===== config.mk =====
export PLATFORM = asap7
export DESIGN_NAME = flow_status_unit
export DESIGN_NICKNAME = d
export VERILOG_FILES = /design/src/rtl/flow_status_unit.sv
export SDC_FILE = /design/constraint.sdc
export NUM_CORES = 1
export LEC_CHECK = 0
export BUFFER_PORTS_ARGS = -buffer_cell BUFx2_ASAP7_75t_R
export CORE_MARGIN = 1
export CORE_UTILIZATION = 45
export CORNER = TC
export CTS_CLUSTER_DIAMETER = 8
export DETAILED_ROUTE_END_ITERATION = 10
export MAX_ROUTING_LAYER = M5
export PLACE_DENSITY = 0.82
export SYNTH_ARGS = -nofsm -noshare
export SYNTH_HDL_FRONTEND = slang
export SYNTH_SLANG_ARGS = --single-unit
export TNS_END_PERCENT = 100

===== constraint.sdc =====
# times in ps, capacitances in fF
create_clock -name clk -period 350 [get_ports clk]
set_input_delay 105 -clock clk [delete_from_list [all_inputs] [get_ports clk]]
set_output_delay 105 -clock clk [all_outputs]
set_load 1 [all_outputs]

===== src/rtl/flow_status_unit.sv =====
// Program-flow/status stage: holds the status register, resolves conditional
// jumps into a redirect pulse plus fixed-length fetch flush, and manages trap mode.
module flow_status_unit #(
    parameter int unsigned WORD_W       = 20,
    parameter int unsigned FLUSH_CYCLES = 2
) (
    input  logic              clk,
    input  logic              rst_n,
    input  logic              in_valid,
    output logic              in_ready,
    input  logic [3:0]        in_op,
    input  logic              in_zero,
    input  logic              in_sign,
    input  logic              in_carry,
    input  logic [WORD_W-1:0] in_operand,
    input  logic              trap_clear,
    output logic [3:0]        status,
    output logic              br_valid,
    output logic [WORD_W-1:0] br_target,
    output logic              flush,
    output logic              trapped,
    output logic [1:0]        trap_cause
);

    localparam int unsigned OP_W    = 4;
    localparam int unsigned SR_W    = 4;
    localparam int unsigned CNT_W   = 4;
    localparam int unsigned CAUSE_W = 2;

    localparam logic [OP_W-1:0] OP_NOP  = 4'd0;
    localparam logic [OP_W-1:0] OP_ALU  = 4'd1;
    localparam logic [OP_W-1:0] OP_JMP  = 4'd2;
    localparam logic [OP_W-1:0] OP_JZ   = 4'd3;
    localparam logic [OP_W-1:0] OP_JS   = 4'd4;
    localparam logic [OP_W-1:0] OP_JZS  = 4'd5;
    localparam logic [OP_W-1:0] OP_LSR  = 4'd6;
    localparam logic [OP_W-1:0] OP_XSR  = 4'd7;
    localparam logic [OP_W-1:0] OP_TRAP = 4'd8;

    localparam logic [CAUSE_W-1:0] CAUSE_NONE    = 2'b00;
    localparam logic [CAUSE_W-1:0] CAUSE_TRAP    = 2'b01;
    localparam logic [CAUSE_W-1:0] CAUSE_ILLEGAL = 2'b10;

    localparam logic [CNT_W-1:0] FLUSH_LOAD = CNT_W'(FLUSH_CYCLES - 1);

    typedef enum logic [1:0] {
        ST_RUN   = 2'd0,
        ST_FLUSH = 2'd1,
        ST_TRAP  = 2'd2
    } state_t;

    state_t              state, state_nxt;
    logic [CNT_W-1:0]    cnt, cnt_nxt;

    logic                accept_c;
    logic                taken_c;
    logic                illegal_c;
    logic                trap_op_c;

    logic [SR_W-1:0]     status_nxt;
    logic                br_valid_nxt;
    logic [WORD_W-1:0]   br_target_nxt;
    logic [CAUSE_W-1:0]  cause_nxt;

    assign in_ready = (state == ST_RUN);

    // Beat decode; jump conditions read the registered SR.
    always_comb begin
        accept_c  = in_valid & (state == ST_RUN);
        illegal_c = (in_op > OP_TRAP);
        trap_op_c = (in_op == OP_TRAP) & status[3];
        taken_c   = 1'b0;
        case (in_op)
            OP_JMP:  taken_c = 1'b1;
            OP_JZ:   taken_c = status[0];
            OP_JS:   taken_c = status[1];
            OP_JZS:  taken_c = status[0] | status[1];
            default: taken_c = 1'b0;
        endcase
    end

    // State register (plus flush counter).
    always_ff @(posedge clk) begin
        if (!rst_n) begin
            state <= ST_RUN;
            cnt   <= '0;
        end else begin
            state <= state_nxt;
            cnt   <= cnt_nxt;
        end
    end

    // Next-state logic.
    always_comb begin
        state_nxt = state;
        cnt_nxt   = cnt;
        case (state)
            ST_RUN: begin
                if (accept_c) begin
                    if (taken_c) begin
                        state_nxt = ST_FLUSH;
                        cnt_nxt   = FLUSH_LOAD;
                    end else if (trap_op_c || illegal_c) begin
                        state_nxt = ST_TRAP;
                    end
                end
            end
            ST_FLUSH: begin
                if (cnt == '0) begin
                    state_nxt = ST_RUN;
                end else begin
                    cnt_nxt = cnt - CNT_W'(1);
                end
            end
            ST_TRAP: begin
                if (trap_clear) begin
                    state_nxt = ST_RUN;
                end
            end
            default: begin
                state_nxt = ST_RUN;
                cnt_nxt   = '0;
            end
        endcase
    end

    // Output next-values: SR updates, redirect, trap cause.
    always_comb begin
        status_nxt    = status;
        br_valid_nxt  = 1'b0;
        br_target_nxt = br_target;
        cause_nxt     = trap_cause;
        if (accept_c) begin
            case (in_op)
                OP_NOP:  status_nxt = status;
                OP_ALU:  status_nxt = {status[3], in_carry, in_sign, in_zero};
                OP_LSR:  status_nxt = in_operand[SR_W-1:0];
                OP_XSR:  status_nxt = status ^ in_operand[SR_W-1:0];
                default: status_nxt = status;
            endcase
            if (taken_c) begin
                br_valid_nxt  = 1'b1;
                br_target_nxt = in_operand;
            end
            if (trap_op_c) begin
                cause_nxt = CAUSE_TRAP;
            end else if (illegal_c) begin
                cause_nxt = CAUSE_ILLEGAL;
            end
        end
        if ((state == ST_TRAP) && trap_clear) begin
            cause_nxt = CAUSE_NONE;
        end
    end

    // Registered outputs.
    always_ff @(posedge clk) begin
        if (!rst_n) begin
            status     <= '0;
            br_valid   <= 1'b0;
            br_target  <= '0;
            flush      <= 1'b0;
            trapped    <= 1'b0;
            trap_cause <= CAUSE_NONE;
        end else begin
            status     <= status_nxt;
            br_valid   <= br_valid_nxt;
            br_target  <= br_target_nxt;
            flush      <= (state_nxt == ST_FLUSH);
            trapped    <= (state_nxt == ST_TRAP);
            trap_cause <= cause_nxt;
        end
    end

endmodule

===== asap7_excerpts/config.mk =====
# Excerpt of asap7/config.mk
# The design's config.mk overrides what is set with ?=.
export DONT_USE_CELLS          = *x1p*_ASAP7* *xp*_ASAP7*
export DONT_USE_CELLS          += SDF* ICG*
export IO_PLACER_H             ?= M4
export IO_PLACER_V             ?= M5
export MIN_ROUTING_LAYER       ?= M2
export MIN_CLK_ROUTING_LAYER   ?= M4
export MAX_ROUTING_LAYER       ?= M7

===== asap7_excerpts/tech.lef =====
# Excerpt of asap7/lef/asap7_tech_1x_201209.lef
LAYER M1
  TYPE ROUTING ;
  DIRECTION VERTICAL ;
  PITCH 0.036 ;
  WIDTH 0.018 ;
END M1
LAYER M2
  TYPE ROUTING ;
  DIRECTION HORIZONTAL ;
  WIDTH 0.018 ;
  PITCH 0.045 0.036 ;
END M2
LAYER M3
  TYPE ROUTING ;
  DIRECTION VERTICAL ;
  PITCH 0.036 ;
  WIDTH 0.018 ;
END M3
LAYER M4
  TYPE ROUTING ;
  DIRECTION HORIZONTAL ;
  PITCH 0.048 ;
  WIDTH 0.024 ;
END M4
LAYER M5
  TYPE ROUTING ;
  DIRECTION VERTICAL ;
  PITCH 0.048 ;
  WIDTH 0.024 ;
END M5
LAYER M6
  TYPE ROUTING ;
  DIRECTION HORIZONTAL ;
  PITCH 0.064 ;
  WIDTH 0.032 ;
END M6
LAYER M7
  TYPE ROUTING ;
  DIRECTION VERTICAL ;
  PITCH 0.064 ;
  WIDTH 0.032 ;
  TYPE ROUTING ;
  DIRECTION VERTICAL ;
END M7
# Excerpt of asap7/lef/asap7sc7p5t_28_R_1x_220121a.lef
SITE asap7sc7p5t
  CLASS CORE ;
  SIZE 0.054 BY 0.270 ;
END asap7sc7p5t

===== asap7_excerpts/setRC.tcl =====
# Excerpt of asap7/setRC.tcl
# Resistance in kohm and capacitance in fF, per um of wire. Final timing uses extracted values instead.
set_layer_rc -layer M2 -resistance 4.62311E-02 -capacitance 1.84542E-01
set_layer_rc -layer M3 -resistance 3.63251E-02 -capacitance 1.53955E-01
set_layer_rc -layer M4 -resistance 2.03083E-02 -capacitance 1.89434E-01
set_layer_rc -layer M5 -resistance 1.93005E-02 -capacitance 1.71593E-01
set_layer_rc -layer M6 -resistance 1.18619E-02 -capacitance 1.76146E-01
set_layer_rc -layer M7 -resistance 1.25311E-02 -capacitance 1.47030E-01
set_wire_rc -signal -resistance 3.23151E-02 -capacitance 1.73323E-01
set_wire_rc -clock -resistance 5.13971E-02 -capacitance 1.44549E-01

===== asap7_excerpts/cells.lib =====
/* Excerpt of the cell library that the flow read, with its values unchanged. Cells: for some kinds
   of gate, the type with the most instances after synthesis of the first run. Some cells of the
   worst setup path after layout of the first run are included. Some of that path's arcs have their
   delay table, with only the index points near the path's slews and loads. The other tables are
   samples, cut to their first index points. All files have the units and conditions of the first.
   Other cells, attributes and tables are omitted. */
/* asap7/lib/NLDM/asap7sc7p5t_INVBUF_RVT_TT_nldm_220122.lib.gz */
library (asap7sc7p5t_INVBUF_RVT_TT_nldm_211120) {
  delay_model : table_lookup;
  capacitive_load_unit (1,ff);
  leakage_power_unit : "1pW";
  time_unit : "1ps";
  voltage_unit : "1V";
  input_threshold_pct_fall : 50;
  input_threshold_pct_rise : 50;
  nom_temperature : 25;
  nom_voltage : 0.7;
  output_threshold_pct_fall : 50;
  output_threshold_pct_rise : 50;
  slew_lower_threshold_pct_fall : 10;
  slew_lower_threshold_pct_rise : 10;
  slew_upper_threshold_pct_fall : 90;
  slew_upper_threshold_pct_rise : 90;
  operating_conditions (PVT_0P7V_25C) {
    process : 1;
    temperature : 25;
    voltage : 0.7;
  }
  lu_table_template (delay_template_7x7_x1) {
    variable_1 : input_net_transition;
    variable_2 : total_output_net_capacitance;
  }
  cell (BUFx2_ASAP7_75t_R) {
    area : 0.0729;
    pin (Y) {
      direction : output;
      function : "A";
      timing () {
        related_pin : "A";
        timing_sense : positive_unate;
        timing_type : combinational;
        cell_fall (delay_template_7x7_x1) {
          index_1 ("20, 40");
          index_2 ("1.44, 2.88");
          values ( \
            "23.8343, 26.8191", \
            "30.2713, 33.4216" \
          );
        }
      }
    }
    pin (A) {
      direction : input;
      capacitance : 0.534279;
    }
  }
  cell (INVx1_ASAP7_75t_R) {
    area : 0.04374;
    leakage_power () {
      value : 51.1588;
    }
    pin (Y) {
      direction : output;
      function : "!A";
      timing () {
        related_pin : "A";
        timing_sense : negative_unate;
        timing_type : combinational;
        cell_fall (delay_template_7x7_x1) {
          index_1 ("20, 40, 80");
          index_2 ("2.88, 5.76, 11.52");
          values ( \
            "18.4017, 27.697, 46.399", \
            "24.5832, 35.049, 53.655", \
            "33.1966, 47.1425, 68.0362" \
          );
        }
      }
    }
    pin (A) {
      direction : input;
      capacitance : 0.619928;
    }
  }
}
/* asap7/lib/NLDM/asap7sc7p5t_OA_RVT_TT_nldm_211120.lib.gz */
library (asap7sc7p5t_OA_RVT_TT_nldm_211120) {
  power_lut_template (power_template_7x7_x1) {
    variable_1 : input_transition_time;
    variable_2 : total_output_net_capacitance;
  }
  cell (OA211x2_ASAP7_75t_R) {
    area : 0.11664;
    leakage_power () {
      value : 158.446;
    }
    pin (Y) {
      direction : output;
      function : "(A1 * B * C) + (A2 * B * C)";
      internal_power () {
        related_pin : "C";
        when : "(!A1 * A2 * B)";
        rise_power (power_template_7x7_x1) {
          index_1 ("5, 10, 20");
          index_2 ("1.44, 2.88");
          values ( \
            "0.182451, 0.188444", \
            "0.18054, 0.186668", \
            "0.179179, 0.184837" \
          );
        }
      }
    }
    pin (A1) {
      direction : input;
      capacitance : 0.488092;
    }
    pin (A2) {
      direction : input;
      capacitance : 0.516908;
    }
    pin (B) {
      direction : input;
      capacitance : 0.393812;
    }
    pin (C) {
      direction : input;
      capacitance : 0.404454;
    }
  }
}
/* asap7/lib/NLDM/asap7sc7p5t_SEQ_RVT_TT_nldm_220123.lib */
library (asap7sc7p5t_SEQ_RVT_TT_nldm_220123) {
  lu_table_template (delay_template_7x7) {
    variable_1 : input_net_transition;
    variable_2 : total_output_net_capacitance;
  }
  power_lut_template (passive_power_template_7x1) {
    variable_1 : input_transition_time;
  }
  cell (DFFHQNx1_ASAP7_75t_R) {
    area : 0.2916;
    leakage_power () {
      value : 229.737;
    }
    pin (QN) {
      direction : output;
      function : "IQN";
      timing () {
        related_pin : "CLK";
        timing_sense : non_unate;
        timing_type : rising_edge;
        cell_rise (delay_template_7x7) {
          index_1 ("20, 40");
          index_2 ("5.76, 11.52");
          values ( \
            "77.9935, 101.628", \
            "83.3979, 107.046" \
          );
        }
      }
    }
    pin (CLK) {
      direction : input;
      capacitance : 0.474736;
      internal_power () {
        when : "(!D * !QN)";
        fall_power (passive_power_template_7x1) {
          index_1 ("5, 10");
          values ( \
            "0.573837, 0.570405" \
          );
        }
      }
    }
    pin (D) {
      direction : input;
      capacitance : 0.558822;
    }
    ff (IQN,IQNN) {
      clocked_on : "CLK";
      next_state : "!D";
    }
  }
}
/* asap7/lib/NLDM/asap7sc7p5t_SIMPLE_RVT_TT_nldm_211120.lib.gz */
library (asap7sc7p5t_SIMPLE_RVT_TT_nldm_211120) {
  cell (OR3x1_ASAP7_75t_R) {
    area : 0.08748;
    leakage_power () {
      value : 98.7865;
    }
    pin (Y) {
      direction : output;
      function : "(A) + (B) + (C)";
    }
    pin (A) {
      direction : input;
      capacitance : 0.591509;
    }
    pin (B) {
      direction : input;
      capacitance : 0.553062;
    }
    pin (C) {
      direction : input;
      capacitance : 0.553348;
    }
  }
}

# Yosys cells after proc, flatten, opt, wreduce, memory -nomap -nowiden
# Cells that the tools add are included.
# totals
register_bits	35
in_bits	31
output_inout_bits	30
wordCells	62
# op_classes
add_sub_neg	1
magnitude_cmp	1
eq_ne	15
muxes	15
bitwise_logic	7
n_reduce_logical	14
# ops
op	count
one-hot mux 4 bit (3 select lines)	2
== test 4 x 3 -> 1 bit (second input constant)	4
two-way mux 2 bit	7
two-way mux 4 bit	3
== test 4 x 2 -> 1 bit (second input constant)	2
AND reduction 2 bit	4
one-hot mux 2 bit (3 select lines)	1
== test 2 x 1 -> 1 bit (second input constant)	2
== test 2 bit (second input constant)	2
== test 4 x 1 -> 1 bit (second input constant)	1
== test 4 bit (second input constant)	1
> comparator 4 bit (second input constant)	1
logical NOT 4 bit	1
inequality test 2 x 1 -> 1 bit (second input constant)	2
one-hot mux 1 bit (4 select lines)	1
AND reduction 4 bit	1
nonzero test 2 bit	2
subtractor 4 x 1 -> 4 bit (second input constant)	1
bitwise XOR 4 bit	1
NOT 1 bit	3
AND reduction 3 bit	1
nonzero test 3 bit	1
bitwise AND 1 bit	2
logical NOT 2 bit	1
other kinds (6)	6

# Longest topological paths before layout
# Gate-level depths: netlist of the first run.
# logic_depth
depth_word	8
depth_mapped	7
depth_no_buf	5

# Worst setup path before layout of the first run
# OpenSTA, ideal clock, no wires.
# synth_timing
path_type	input -> register
start	in in_op[0]
end	reg cnt[1]
setup_time_ps	17.8
t_arrival_ps	276.3
required_ps	332.2
path_slack_ps	55.9
cell_stages	7
path_cell_list	BUFx6f -> INVx4 -> OA211x2 -> AOI22x1 -> BUFx4f -> OA211x2 -> OA21x2
# synth_via
elab_chain_cells	4
word_cells_on_any_way	7
cone_classes	eq/ne (5); mux (1); reduce/logical (1)
# synth_lines
element	line_no	source
from (decl)	11	input logic [3:0] in_op,
== test 4 x 3 -> 1 bit or == test 4 x 2 -> 1 bit (tied branches)	73	case (in_op)
one-hot mux 1 bit (4 select lines) (*)	73	
inequality test 2 x 1 -> 1 bit (no source line) (*)	--	
AND reduction 4 bit (no source line) (*)	--	
to (signal assigned)	89	cnt <= cnt_nxt;
to (decl)	53	logic [CNT_W-1:0] cnt, cnt_nxt;
# Every way passes the cells marked *; elsewhere a longest branch is shown, timed or not.
# A chain may end at the register's enable or synchronous reset.

# Worst setup path in the final report of the first run
# layout_timing
start	reg flush
end	out flush
# layout_rtl
element	line_no	source
from (decl)	20	output logic flush,
from (signal assigned)	169	flush <= (state_nxt == ST_FLUSH);
# No word-level cell between the ends.

# The excerpt's cells in the synthesized netlist of the first run
# synth_cells_by_type
lib_cell	count	total_area_um2
INVx1	38	1.662
DFFHQNx1	33	9.623
OA211x2	26	3.033
OR3x1	26	2.274
BUFx2	7	0.510
other types (22)	58	6.328
total	188	23.430

# Worst setup path after layout of the first run, arc by arc
# Extracted parasitics: loads include the wires, and delays are computed at the effective capacitance, not at the whole load.
# layout_path_start
path_type	register -> output
launch_clock_arrival_ps	50.6
# layout_arcs
lib_cell	pins	edges	input_wire_delay_ps	in_slew_ps	output_load_fF	arc_delay_ps
DFFHQNx1	CLK->QN	rise->rise	0.0	30.7	6.18	82.3
INVx1	A->Y	rise->fall	0.8	66.2	3.57	33.0
BUFx2	A->Y	fall->fall	0.3	39.9	1.15	29.6
# layout_capture
t_arrival_ps	196.6
required_ps	245.0
path_slack_ps	48.4

==> results of run 1 <==
[stage by stage]
stage / instance area (sq um) / std cells / utilization, % / power (W) / worst slack [ps]
2_1_floorplan: 23.43 / 188 / - / 0.0001452 / 55.88
3_3_place_gp: 28.34 / 290 / 56.22 / 0.0001559 / 26.29
3_5_place_dp: 28.34 / 290 / 56.22 / 0.0001562 / 23.08
4_1_cts: 29.15 / 298 / 57.81 / 0.0002266 / 48.57
5_1_grt: 29.15 / 298 / 57.81 / 0.0002320 / 39.05
6_report: 29.15 / 298 / 57.81 / 0.0002257 / 48.36
[area by class of cell]
class	count	area, sq um	share of cell area (%)
repair buffers	62	4.607	15.81
multi-input cells	103	10.79	37.02
well taps	52	1.516	5.203
clock buffers	8	0.8019	2.751
flip-flops and latches	33	9.623	33.02
inverters	40	1.808	6.203
[metal layers]
metal | track usage [%] | up-vias | routed length [um]
M1 | - | 750 | -
M2 | 15.37 | 943 | 200
M3 | 12.07 | 109 | 201
M4 | 2.615 | 32 | 33
M5 | 3.328 | 0 | 27
M6 | - | 0 | 0
M7 | - | - | 0
[state kept, by name, indices dropped and copies added (netlist names)]
name	cells
status	4
state	1
br_valid	1
cnt	4
flush	1
trap_cause	2
br_target	20
[synth_stat cells (2+ instances only)]
cell,count,area (sq um)
XNOR2x2,3,0.4811
OR3x1,26,2.274
AND4x1,3,0.3062
OAI21x1,3,0.3499
NOR2x1,2,0.1750
AO21x1,5,0.4374
OA21x2,7,0.7144
BUFx6f,4,0.5832
AND2x2,4,0.3499
INVx1,38,1.662
DFFHQNx1,33,9.623
BUFx2,7,0.5103
AND3x1,4,0.3499
OR4x1,2,0.2041
OA211x2,26,3.033
NAND2x1,8,0.6998
OA22x2,3,0.4374
[logic make-up (layout without fill, tap and decap cells)]
group	after synthesis	after routing	share of synthesized area, %
and+or+nand+nor	53	53	20.78
buffers and inverters	52	110	12.88
AOI/OAI and AO/OA	47	47	23.21
DFF	33	33	41.07
xor gates and xnor gates	3	3	2.054
[power breakdown]
part	internal [W]	leakage, nW	total, W	switching [W]
clock network	0.0000368	0.921	0.0000745	0.0000377
registers	0.000116	7.27	0.000118	0.00000182
logic	0.0000168	19.6	0.0000334	0.0000166
total	0.000169	27.8	0.000226	0.0000562
[path summary, 6_finish.rpt]
| path | from | slack (ps) | endpoint |
|---|---|---|---|
| max reg2reg | flush$_SDFF_PN0_ | 91 | status[2]$_SDFFE_PN0P_ |
| min | trap_cause[0]$_SDFFE_PP0P_ | 57 | trap_cause[0]$_SDFFE_PP0P_ |
| min reg2reg | trap_cause[0]$_SDFFE_PP0P_ | 57 | trap_cause[0]$_SDFFE_PP0P_ |
| max | flush$_SDFF_PN0_ | 48 | flush |
[worst max-delay path, delay by kind of cell (launching register included)]
family	cells	cell delay (ps)
DFF	1	82
buffers and inverters	2	63
==> impl_results.md, run 1 <==
- Worst Hold Class: reg2reg
- Synthesized cell area: 23.43 sq um
- CTS clk-pin slew, worst paths: 31 ps
- #FFs+latches synth: 33
- # nets final: 276
- Clock Latency Late Sink: 52 ps
- Hold path cells: 1
- Clk root buf: BUFx2
- Post-route setup TNS: 0 ps
- TritonRoute pass-1 iters: 3
- Post-cts sizing count: 0
- Antenna diodes: 0
- Vias/cell: 6.154
- Die X: 9.215 um
- Filler instances: 309
- WS Path Type: reg2out
- Max_slew headroom: 70.18%
- Setup Skew: 4.864 ps
- Initial Util: 46.47%
- Worst-Margin Slew: 95.43 ps
- Asr flop ratio synth: 0%
- Most common cell after layout, fill and taps aside: BUFx2
- Syn nets: 219
- Wire per inst: 1.550 um
- Placer congestion estimate: 0.5609
- Yosys cell types: 27
- ANT nets after route: 0
- Core area: 50.42 sq um
- Overall routing resource usage: 8.830%
- Minimum clock period: 301.6 ps
- Syn. warnings: 1
- Routed WL: 462 um
- Port Buf Inserts: 60
- CTS tree: built
- Req. time, crit path: 245 ps
- Final period util: 86.18%
- CP max stage cell: DFFHQNx1
- Arr. time, crit path: 197 ps
- CP endpoint kind: output pin
- Pin count of the biggest net entering global routing: 34
- Die area: 84.92 sq um
- Via count: 1834
- HPWL Detailed: 348.9 um
- Fraction of layout cells with a size suffix above 1: 47.56%
- Fin. max-slew vios: 0
- Achievable Freq: 3.315 GHz
- Cts bufs inserted: 5
- Status: finished clean
- Post-synthesis sequential area ratio: 41.07%
- Worst-path maximum fanout: 8
- Global-route wire length before repair: 745 um
- # IOs: 61
- RSZ-0062 raised after global routing: no
- Maxcap violations: 0
- Num Clock Sinks: 33
- Mean post-synth cell area: 0.1246 sq um
- GR Overflow Total: 0
- Std-Cell Rows: 26
- Die Ht: 9.215 um
- DR iter-0 viols: 38
- Most frequent cells in the layout: BUFx2, INVx1, DFFHQNx1
- Leakage: 27.77 nW
- Syn Inst Count: 188
- # H-tree levels: 2
- Vias in the first global route: 1743
- Max rail drop VDD: 1.533 mV
- Final-report setup violation count: 0
- Pwr dens: 7743 mW/mm^2
- Crit start category: register
- Worst hold slack: 57.26 ps
- Crit-path max cell delay: 82 ps
- Drc violations: 0
- Post-CTS Setup Bufs: 0
- Top FF cell, synth: DFFHQNx1
- Clk buf depth: 2
- Reg2Reg Depth: 5
- Crit path cell chain: INVx1 > BUFx2
- Area Overhead vs Synth: 24.39%
- Post-CTS Hold Fix Bufs: 0
- Final hold vios: 0
(Power assumes the default switching activity.)
==> run 2, diff against run 1 <==
- ABC_AREA: unset -> 1
- PLACE_DENSITY: 0.82 -> 0.8
==> run 2 against run 1 <==
Compared with the run above:
- first-iteration DRC count fell by 79%
- clock power rose by 5.4%
- synthesized cell count rose by 16%
- final area rose by 17%
- core utilization fell by 2.5 points
- via count rose by 1.8%
- count of clock-buffer cells in the layout did not move
- wire length rose by 0.22%
- register-to-register slack got worse by 28 ps
- fmax fell by 1.9%
==> impl_results.md, run 2 <==
- M3 routed WL: 199 um (was 201 um)
- CTS tree: built (unchanged)
- Overall Power: 0.0002460 W (was 0.0002257 W)
- Clk buf depth: 2 (unchanged)
- Synthesized cell area: 28.49 sq um (was 23.43 sq um)
- Leakage: 27.75 nW (was 27.77 nW)
- Area Overhead vs Synth: 19.81% (was 24.39%)
- Post-Place Setup Slack: 37.78 ps (was 23.08 ps)
- Initial Util: 46.15% (was 46.47%)
- Post-synth top area cell: DFFHQNx1 (unchanged)
- Num Clock Sinks: 33 (unchanged)
- Req. time, crit path: 245 ps (about the same)
- DR iter-0 viols: 8 (was 38)
- M2 wire length: 199 um (was 200 um)
- Most frequent cells in the layout: BUFx2, INVx1, DFFHQNx1 (unchanged)
- Global-route wire length before repair: 779 um (was 745 um)
- Status: finished clean (unchanged)
- Number of flip-flops in the largest register: 20 (unchanged)
- CTS clk-pin slew, worst paths: 30 ps (was 31 ps)
- Reg2Reg Capture Point: br_target[18]$_SDFFE_PN0P_ (was status[2]$_SDFFE_PN0P_)
- Reg2Reg Depth: 6 (was 5)
- Worst-path maximum fanout: 7 (was 8)
- Max rail drop VDD: 2.440 mV (was 1.533 mV)
- Largest cells by area after synthesis: DFFHQNx1, AOI211x1, NOR2x1, INVx1, OAI21x1 (was DFFHQNx1, OA211x2, OR3x1, INVx1, OA21x2)
- Die area: 99.12 sq um (was 84.92 sq um)
- Pwr dens: 7206 mW/mm^2 (was 7743 mW/mm^2)
- Main combinational cell family by area after synthesis: compound AO/OA/AOI/OAI gates (unchanged)
- # IOs: 61 (unchanged)
- RR Startpoint: state[1]$_SDFF_PN0_ (was flush$_SDFF_PN0_)
- Non-Filler Instances: 335 (was 298)
- Final-report setup violation count: 0 (unchanged)
- Cts bufs inserted: 5 (unchanged)
- Syn. warnings: 1 (unchanged)
- Pin count of the biggest net entering global routing: 46 (was 34)
- Final period util: 87.82% (was 86.18%)
- Crit start category: register (unchanged)
- Std-Cell Rows: 29 (was 26)
- Syn nets: 249 (was 219)
- CP endpoint kind: output pin (unchanged)
- ANT nets after route: 0 (unchanged)
- Die X: 9.956 um (was 9.215 um)
- Worst Hold Class: reg2reg (unchanged)
- Overall routing resource usage: 7.917% (was 8.830%)
- Maxcap violations: 0 (unchanged)
- Top Registers: br_target (20), cnt (4), status (4) (unchanged)
- Top FF cell, synth: DFFHQNx1 (unchanged)
- Worst Setup EP: trapped (was flush)
- CP Launch Point: state[1]$_SDFF_PN0_ (was flush$_SDFF_PN0_)
- Yosys cell types: 27 (unchanged)
- Core area: 61.73 sq um (was 50.42 sq um)
- Syn Inst Count: 218 (was 188)
- M4 Wirelength: 31 um (was 33 um)
- XOR/XNOR Fraction of Synth Area: 2.252% (was 2.054%)
- Fraction of layout cells with a size suffix above 1: 32.13% (was 47.56%)
- # H-tree levels: 2 (unchanged)
- GR Overflow Total: 0 (unchanged)
- Worst-Margin Slew: 110.0 ps (was 95.43 ps)
- Post-CTS Hold Fix Bufs: 0 (unchanged)
- Max_slew headroom: 65.63% (was 70.18%)
- Achievable Freq: 3.253 GHz (was 3.315 GHz)
- Arr. time, crit path: 202 ps (was 197 ps)
- Via count: 1867 (was 1834)
- Fin. max-slew vios: 0 (unchanged)
- Clk root buf: BUFx2 (unchanged)
- Post-synthesis sequential area ratio: 33.78% (was 41.07%)
- Share of Yosys cell area claimed by the top area cell type: 33.78% (was 41.07%)
- TritonRoute pass-1 iters: 2 (was 3)
- Post-cts sizing count: 0 (unchanged)
- Routed WL: 463 um (was 462 um)
- WS Path Type: reg2out (unchanged)
- Port Buf Inserts: 60 (unchanged)
- Post-CTS Setup Bufs: 0 (unchanged)
- Top cells by count, synth: INVx1, DFFHQNx1, NOR2x1, AOI211x1, NAND2x1 (was INVx1, DFFHQNx1, OA211x2, OR3x1, NAND2x1)
- Count leader, synth: INVx1 (unchanged)
- Compound-Gate Fraction of Synth Area: 26.71% (was 23.21%)
- R2r setup slk: 63 ps (was 91 ps)
- DP Cell Count: 327 (was 290)
- Synthesized-area fraction occupied by adder cells: 0% (unchanged)
- # nets final: 307 (was 276)
- Clock Latency Late Sink: 51 ps (was 52 ps)
- Placer congestion estimate: 0.5425 (was 0.5609)
- Asr flop ratio synth: 0% (unchanged)
- Drc violations: 0 (unchanged)
- Largest register by flop count: br_target (unchanged)
- HPWL Detailed: 362.3 um (was 348.9 um)
- Fin worst setup slack: 42.64 ps (was 48.36 ps)
- Post-route setup TNS: 0 ps (unchanged)
- Final hold vios: 0 (unchanged)
- Mean post-synth cell area: 0.1307 sq um (was 0.1246 sq um)
- Minimum clock period: 307.4 ps (was 301.6 ps)
- Wire per inst: 1.382 um (was 1.550 um)
- Vias/cell: 5.573 (was 6.154)
- Die Ht: 9.956 um (was 9.215 um)
- #FFs+latches synth: 33 (unchanged)
- Setup Skew: 4.880 ps (was 4.864 ps)
- Antenna diodes: 0 (unchanged)
- Most common cell after layout, fill and taps aside: BUFx2 (unchanged)
- Simple-Gate Fraction of Synth Area: 24.77% (was 20.78%)
- Vias in the first global route: 1947 (was 1743)
- RSZ-0062 raised after global routing: no (unchanged)
run 2: power by group:
part / switching (W) / total (W) / internal (W)
clock: 0.0000374 / 0.0000785 / 0.0000411
sequential: 0.00000420 / 0.000123 / 0.000118
combinational: 0.0000256 / 0.0000448 / 0.0000192
run 2: critical path, cell delays in order (launching register included):
cell and delay [ps]:
DFFHQNx1 88, INVx1 34, BUFx2 29
run 2: area by class of cell:
type,instances,area (sq um)
flip-flops and latches,33,9.623
multi-input cells,130,15.31
clock buffers,8,0.8456
repair buffers,62,4.666
fillers,332,27.60
inverters,44,1.997
well taps,58,1.691
run 2: routing by layer:
layer / part of all wire (%) / vias up / track usage (%)
M7: 0 / - / -
M6: 0 / 0 / -
M5: 6.7 / 0 / 2.718
M4: 6.7 / 36 / 2.730
M3: 43 / 82 / 11.50
M2: 43 / 941 / 12.83
M1: - / 808 / -
run 2: through the flow:
stage / hold WS, ps / instance area [sq um] / util [%]
5_1_grt: 53.84 / 34.13 / 55.29
6_report: 51.64 / 34.13 / 55.29
4_1_cts: 52.64 / 34.13 / 55.29
3_3_place_gp: 53.09 / 33.29 / 53.92
2_1_floorplan: 51.37 / 28.49 / -
3_5_place_dp: 53.56 / 33.29 / 53.92
run 2: worst min-delay path by stage:
stage,start,endpoint,cells after the start
after floorplan,trap_cause[1]$_SDFFE_PP0P_,trap_cause[1]$_SDFFE_PP0P_,1
after global placement,trap_cause[1]$_SDFFE_PP0P_,trap_cause[1]$_SDFFE_PP0P_,1
after detailed placement,trap_cause[1]$_SDFFE_PP0P_,trap_cause[1]$_SDFFE_PP0P_,1
after CTS,trap_cause[1]$_SDFFE_PP0P_,trap_cause[1]$_SDFFE_PP0P_,1
after global routing,trap_cause[1]$_SDFFE_PP0P_,trap_cause[1]$_SDFFE_PP0P_,1
final,trap_cause[1]$_SDFFE_PP0P_,trap_cause[1]$_SDFFE_PP0P_,1
run 2: cells by family after synthesis:
group,count (synthesis)
and+or+nand+nor,69
AOI/OAI and AO/OA,57
buffers and inverters,55
xor gates and xnor gates,4
DFF,33
==> run 3, diff against run 2 <==
- CORE_ASPECT_RATIO: unset -> 1.25
- CORE_UTILIZATION: 45 -> 29
- CTS_BUF_LIST: unset -> BUFx8_ASAP7_75t_R
- PLACE_DENSITY: 0.8 -> 0.6
==> run 3 against run 2 <==
Compared with the run above:
- core utilization shrank 18 points
- critical endpoint unchanged
- wire length grew 9.7%
- sequential cell count is the same
- final area grew 3.4%
- global-route usage shrank 2.0 points
- largest cell class unchanged
==> impl_results.md, run 3 (same netlist as run 2, synthesis figures left out) <==
- Status: finished clean (unchanged)
- Worst-Margin Slew: 107.2 ps (was 110.0 ps)
- GR Overflow Total: 0 (unchanged)
- Logic gate share of total power: 16.2% (was 18.2%)
- Overall routing resource usage: 5.944% (was 7.917%)
- RSZ-0062 raised after global routing: no (unchanged)
- Post-Place Setup Slack: 34.22 ps (was 37.78 ps)
- Post-layout util: 37.13% (was 55.29%)
- Largest register by flop count: br_target (unchanged)
- Leakage: 28.61 nW (was 27.75 nW)
- CP max stage cell: DFFHQNx1 (unchanged)
- Final-report setup violation count: 0 (unchanged)
- Switching share of power: 25.08% (was 27.33%)
- WS Path Type: reg2out (unchanged)
- Via count: 1856 (was 1867)
- Pint: 0.0002074 W (was 0.0001787 W)
- M4 Use GR: 2.189% (was 2.730%)
- Vias in the first global route: 1943 (was 1947)
- Core area: 95.06 sq um (was 61.73 sq um)
- M2 Resource Use GR: 9.207% (was 12.83%)
- Std-Cell Rows: 40 (was 29)
- # H-tree levels: 2 (unchanged)
- Die X: 10.87 um (was 9.956 um)
- Most frequent cells in the layout: BUFx2, INVx1, DFFHQNx1 (unchanged)
- Cts bufs inserted: 5 (unchanged)
- Pwr dens: 7846 mW/mm^2 (was 7206 mW/mm^2)
- Crit-path max cell delay: 84 ps (was 88 ps)
- Wire per inst: 1.419 um (was 1.382 um)
- CTS tree: built (unchanged)
- M3 global-route usage: 9.119% (was 11.50%)
- Maxcap violations: 0 (unchanged)
- Setup Skew: 1.979 ps (was 4.880 ps)
- DR iter-0 viols: 19 (was 8)
- Port Buf Inserts: 60 (unchanged)
- Post-CTS Setup Bufs: 0 (unchanged)
- Most common cell after layout, fill and taps aside: BUFx2 (unchanged)
- Final period util: 85.54% (was 87.82%)
- CTS clk-pin slew, worst paths: 14 ps (was 30 ps)
- TritonRoute pass-1 iters: 3 (was 2)
- HPWL Detailed: 408.4 um (was 362.3 um)
- Overall Power: 0.0002769 W (was 0.0002460 W)
- Pin count of the biggest net entering global routing: 28 (was 46)
- Drc violations: 0 (unchanged)
- Arr. time, crit path: 194 ps (was 202 ps)
- Placer congestion estimate: 0.5609 (was 0.5425)
- Die area: 142.1 sq um (was 99.12 sq um)
- Req. time, crit path: 245 ps (about the same)
- Antenna diodes: 0 (unchanged)
- Max rail drop VDD: 2.588 mV (was 2.440 mV)
- Fin. max-slew vios: 0 (unchanged)
- Area Overhead vs Synth: 23.90% (was 19.81%)
- CP endpoint kind: output pin (unchanged)
- Final instance area: 35.30 sq um (was 34.13 sq um)
- Post-route setup TNS: 0 ps (unchanged)
- Clock share of power: 38.9% (was 31.9%)
- Crit path cell chain: INVx1 > BUFx2 (unchanged)
- Global-route wire length before repair: 841 um (was 779 um)
- Max_slew headroom: 66.49% (was 65.63%)
- Post-CTS Hold Fix Bufs: 0 (unchanged)
- Worst Hold Class: reg2reg (unchanged)
- # IOs: 61 (unchanged)
- Clk buf depth: 2 (unchanged)
- Minimum clock period: 299.4 ps (was 307.4 ps)
- Post-cts sizing count: 0 (unchanged)
- Top Registers: br_target (20), cnt (4), status (4) (unchanged)
- Global route hottest layer: M2 (unchanged)
- Num Clock Sinks: 33 (unchanged)
- Die Ht: 13.08 um (was 9.956 um)
- Initial Util: 29.97% (was 46.15%)
- Worst-path maximum fanout: 7 (unchanged)
- Achievable Freq: 3.340 GHz (was 3.253 GHz)
- Clk root buf: BUFx8 (was BUFx2)
- Final hold vios: 0 (unchanged)
- Fraction of layout cells with a size suffix above 1: 32.37% (was 32.13%)
- P_sw: 0.00006947 W (was 0.00006721 W)
- Clock Latency Late Sink: 46 ps (was 51 ps)
- Fin worst setup slack: 50.60 ps (was 42.64 ps)
- Number of flip-flops in the largest register: 20 (unchanged)
- Crit start category: register (unchanged)
- Vias/cell: 5.184 (was 5.573)
- Placed Area: 34.02 sq um (was 33.29 sq um)
- # nets final: 308 (was 307)
- Routed WL: 508 um (was 463 um)
- Sequential power share: 44.9% (was 49.9%)
- ANT nets after route: 0 (unchanged)
-- run 3: layer usage --
layer  routed length (um)  vias to the layer above
M1                      -                      810
M2                    210                      942
M3                    233                       70
M4                     33                       34
M5                     30                        0
M6                      0                        0
M7                      0                        -
-- run 3: cell type report --
cell class / instances / area [sq um]
clock buffers: 7 / 1.225
clock inverters: 1 / 0.05832
fillers: 483 / 59.76
inverters: 44 / 1.997
multi-input cells: 130 / 15.31
flip-flops and latches: 33 / 9.623
well taps: 80 / 2.333
repair buffers: 63 / 4.753
-- run 3: power groups by stage --
stage                     Combinational [W]  Sequential (W)  Clock (W)
after detailed placement          0.0000457        0.000128          0
after CTS                         0.0000459        0.000124   0.000110
after global routing              0.0000479        0.000124   0.000114
final                             0.0000449        0.000124   0.000108
after global placement            0.0000455        0.000128          0
after floorplan                   0.0000330        0.000127          0
-- run 3: path summary, 6_finish.rpt --
kind | from | to | slack (ps) | depth (start not counted)
setup / recovery | state[1]$_SDFF_PN0_ | trapped | 51 | 2
hold / removal | trap_cause[1]$_SDFFE_PP0P_ | trap_cause[1]$_SDFFE_PP0P_ | 54 | 1
setup reg to reg | state[1]$_SDFF_PN0_ | br_target[7]$_SDFFE_PN0P_ | 85 | 6
hold reg to reg | trap_cause[1]$_SDFFE_PP0P_ | trap_cause[1]$_SDFFE_PP0P_ | 54 | 1
-- run 3: critical path, delay by kind of cell, from the launching register on --
kind	cells	cell delay [ps]
DFF	1	84
buffers and inverters	2	63
-- run 3: through the flow --
step,instances,hold WS [ps]
final,358,53.89
after global routing,358,56.99
after CTS,358,54.67
after detailed placement,350,54.50
after global placement,350,53.42
after floorplan,218,51.37
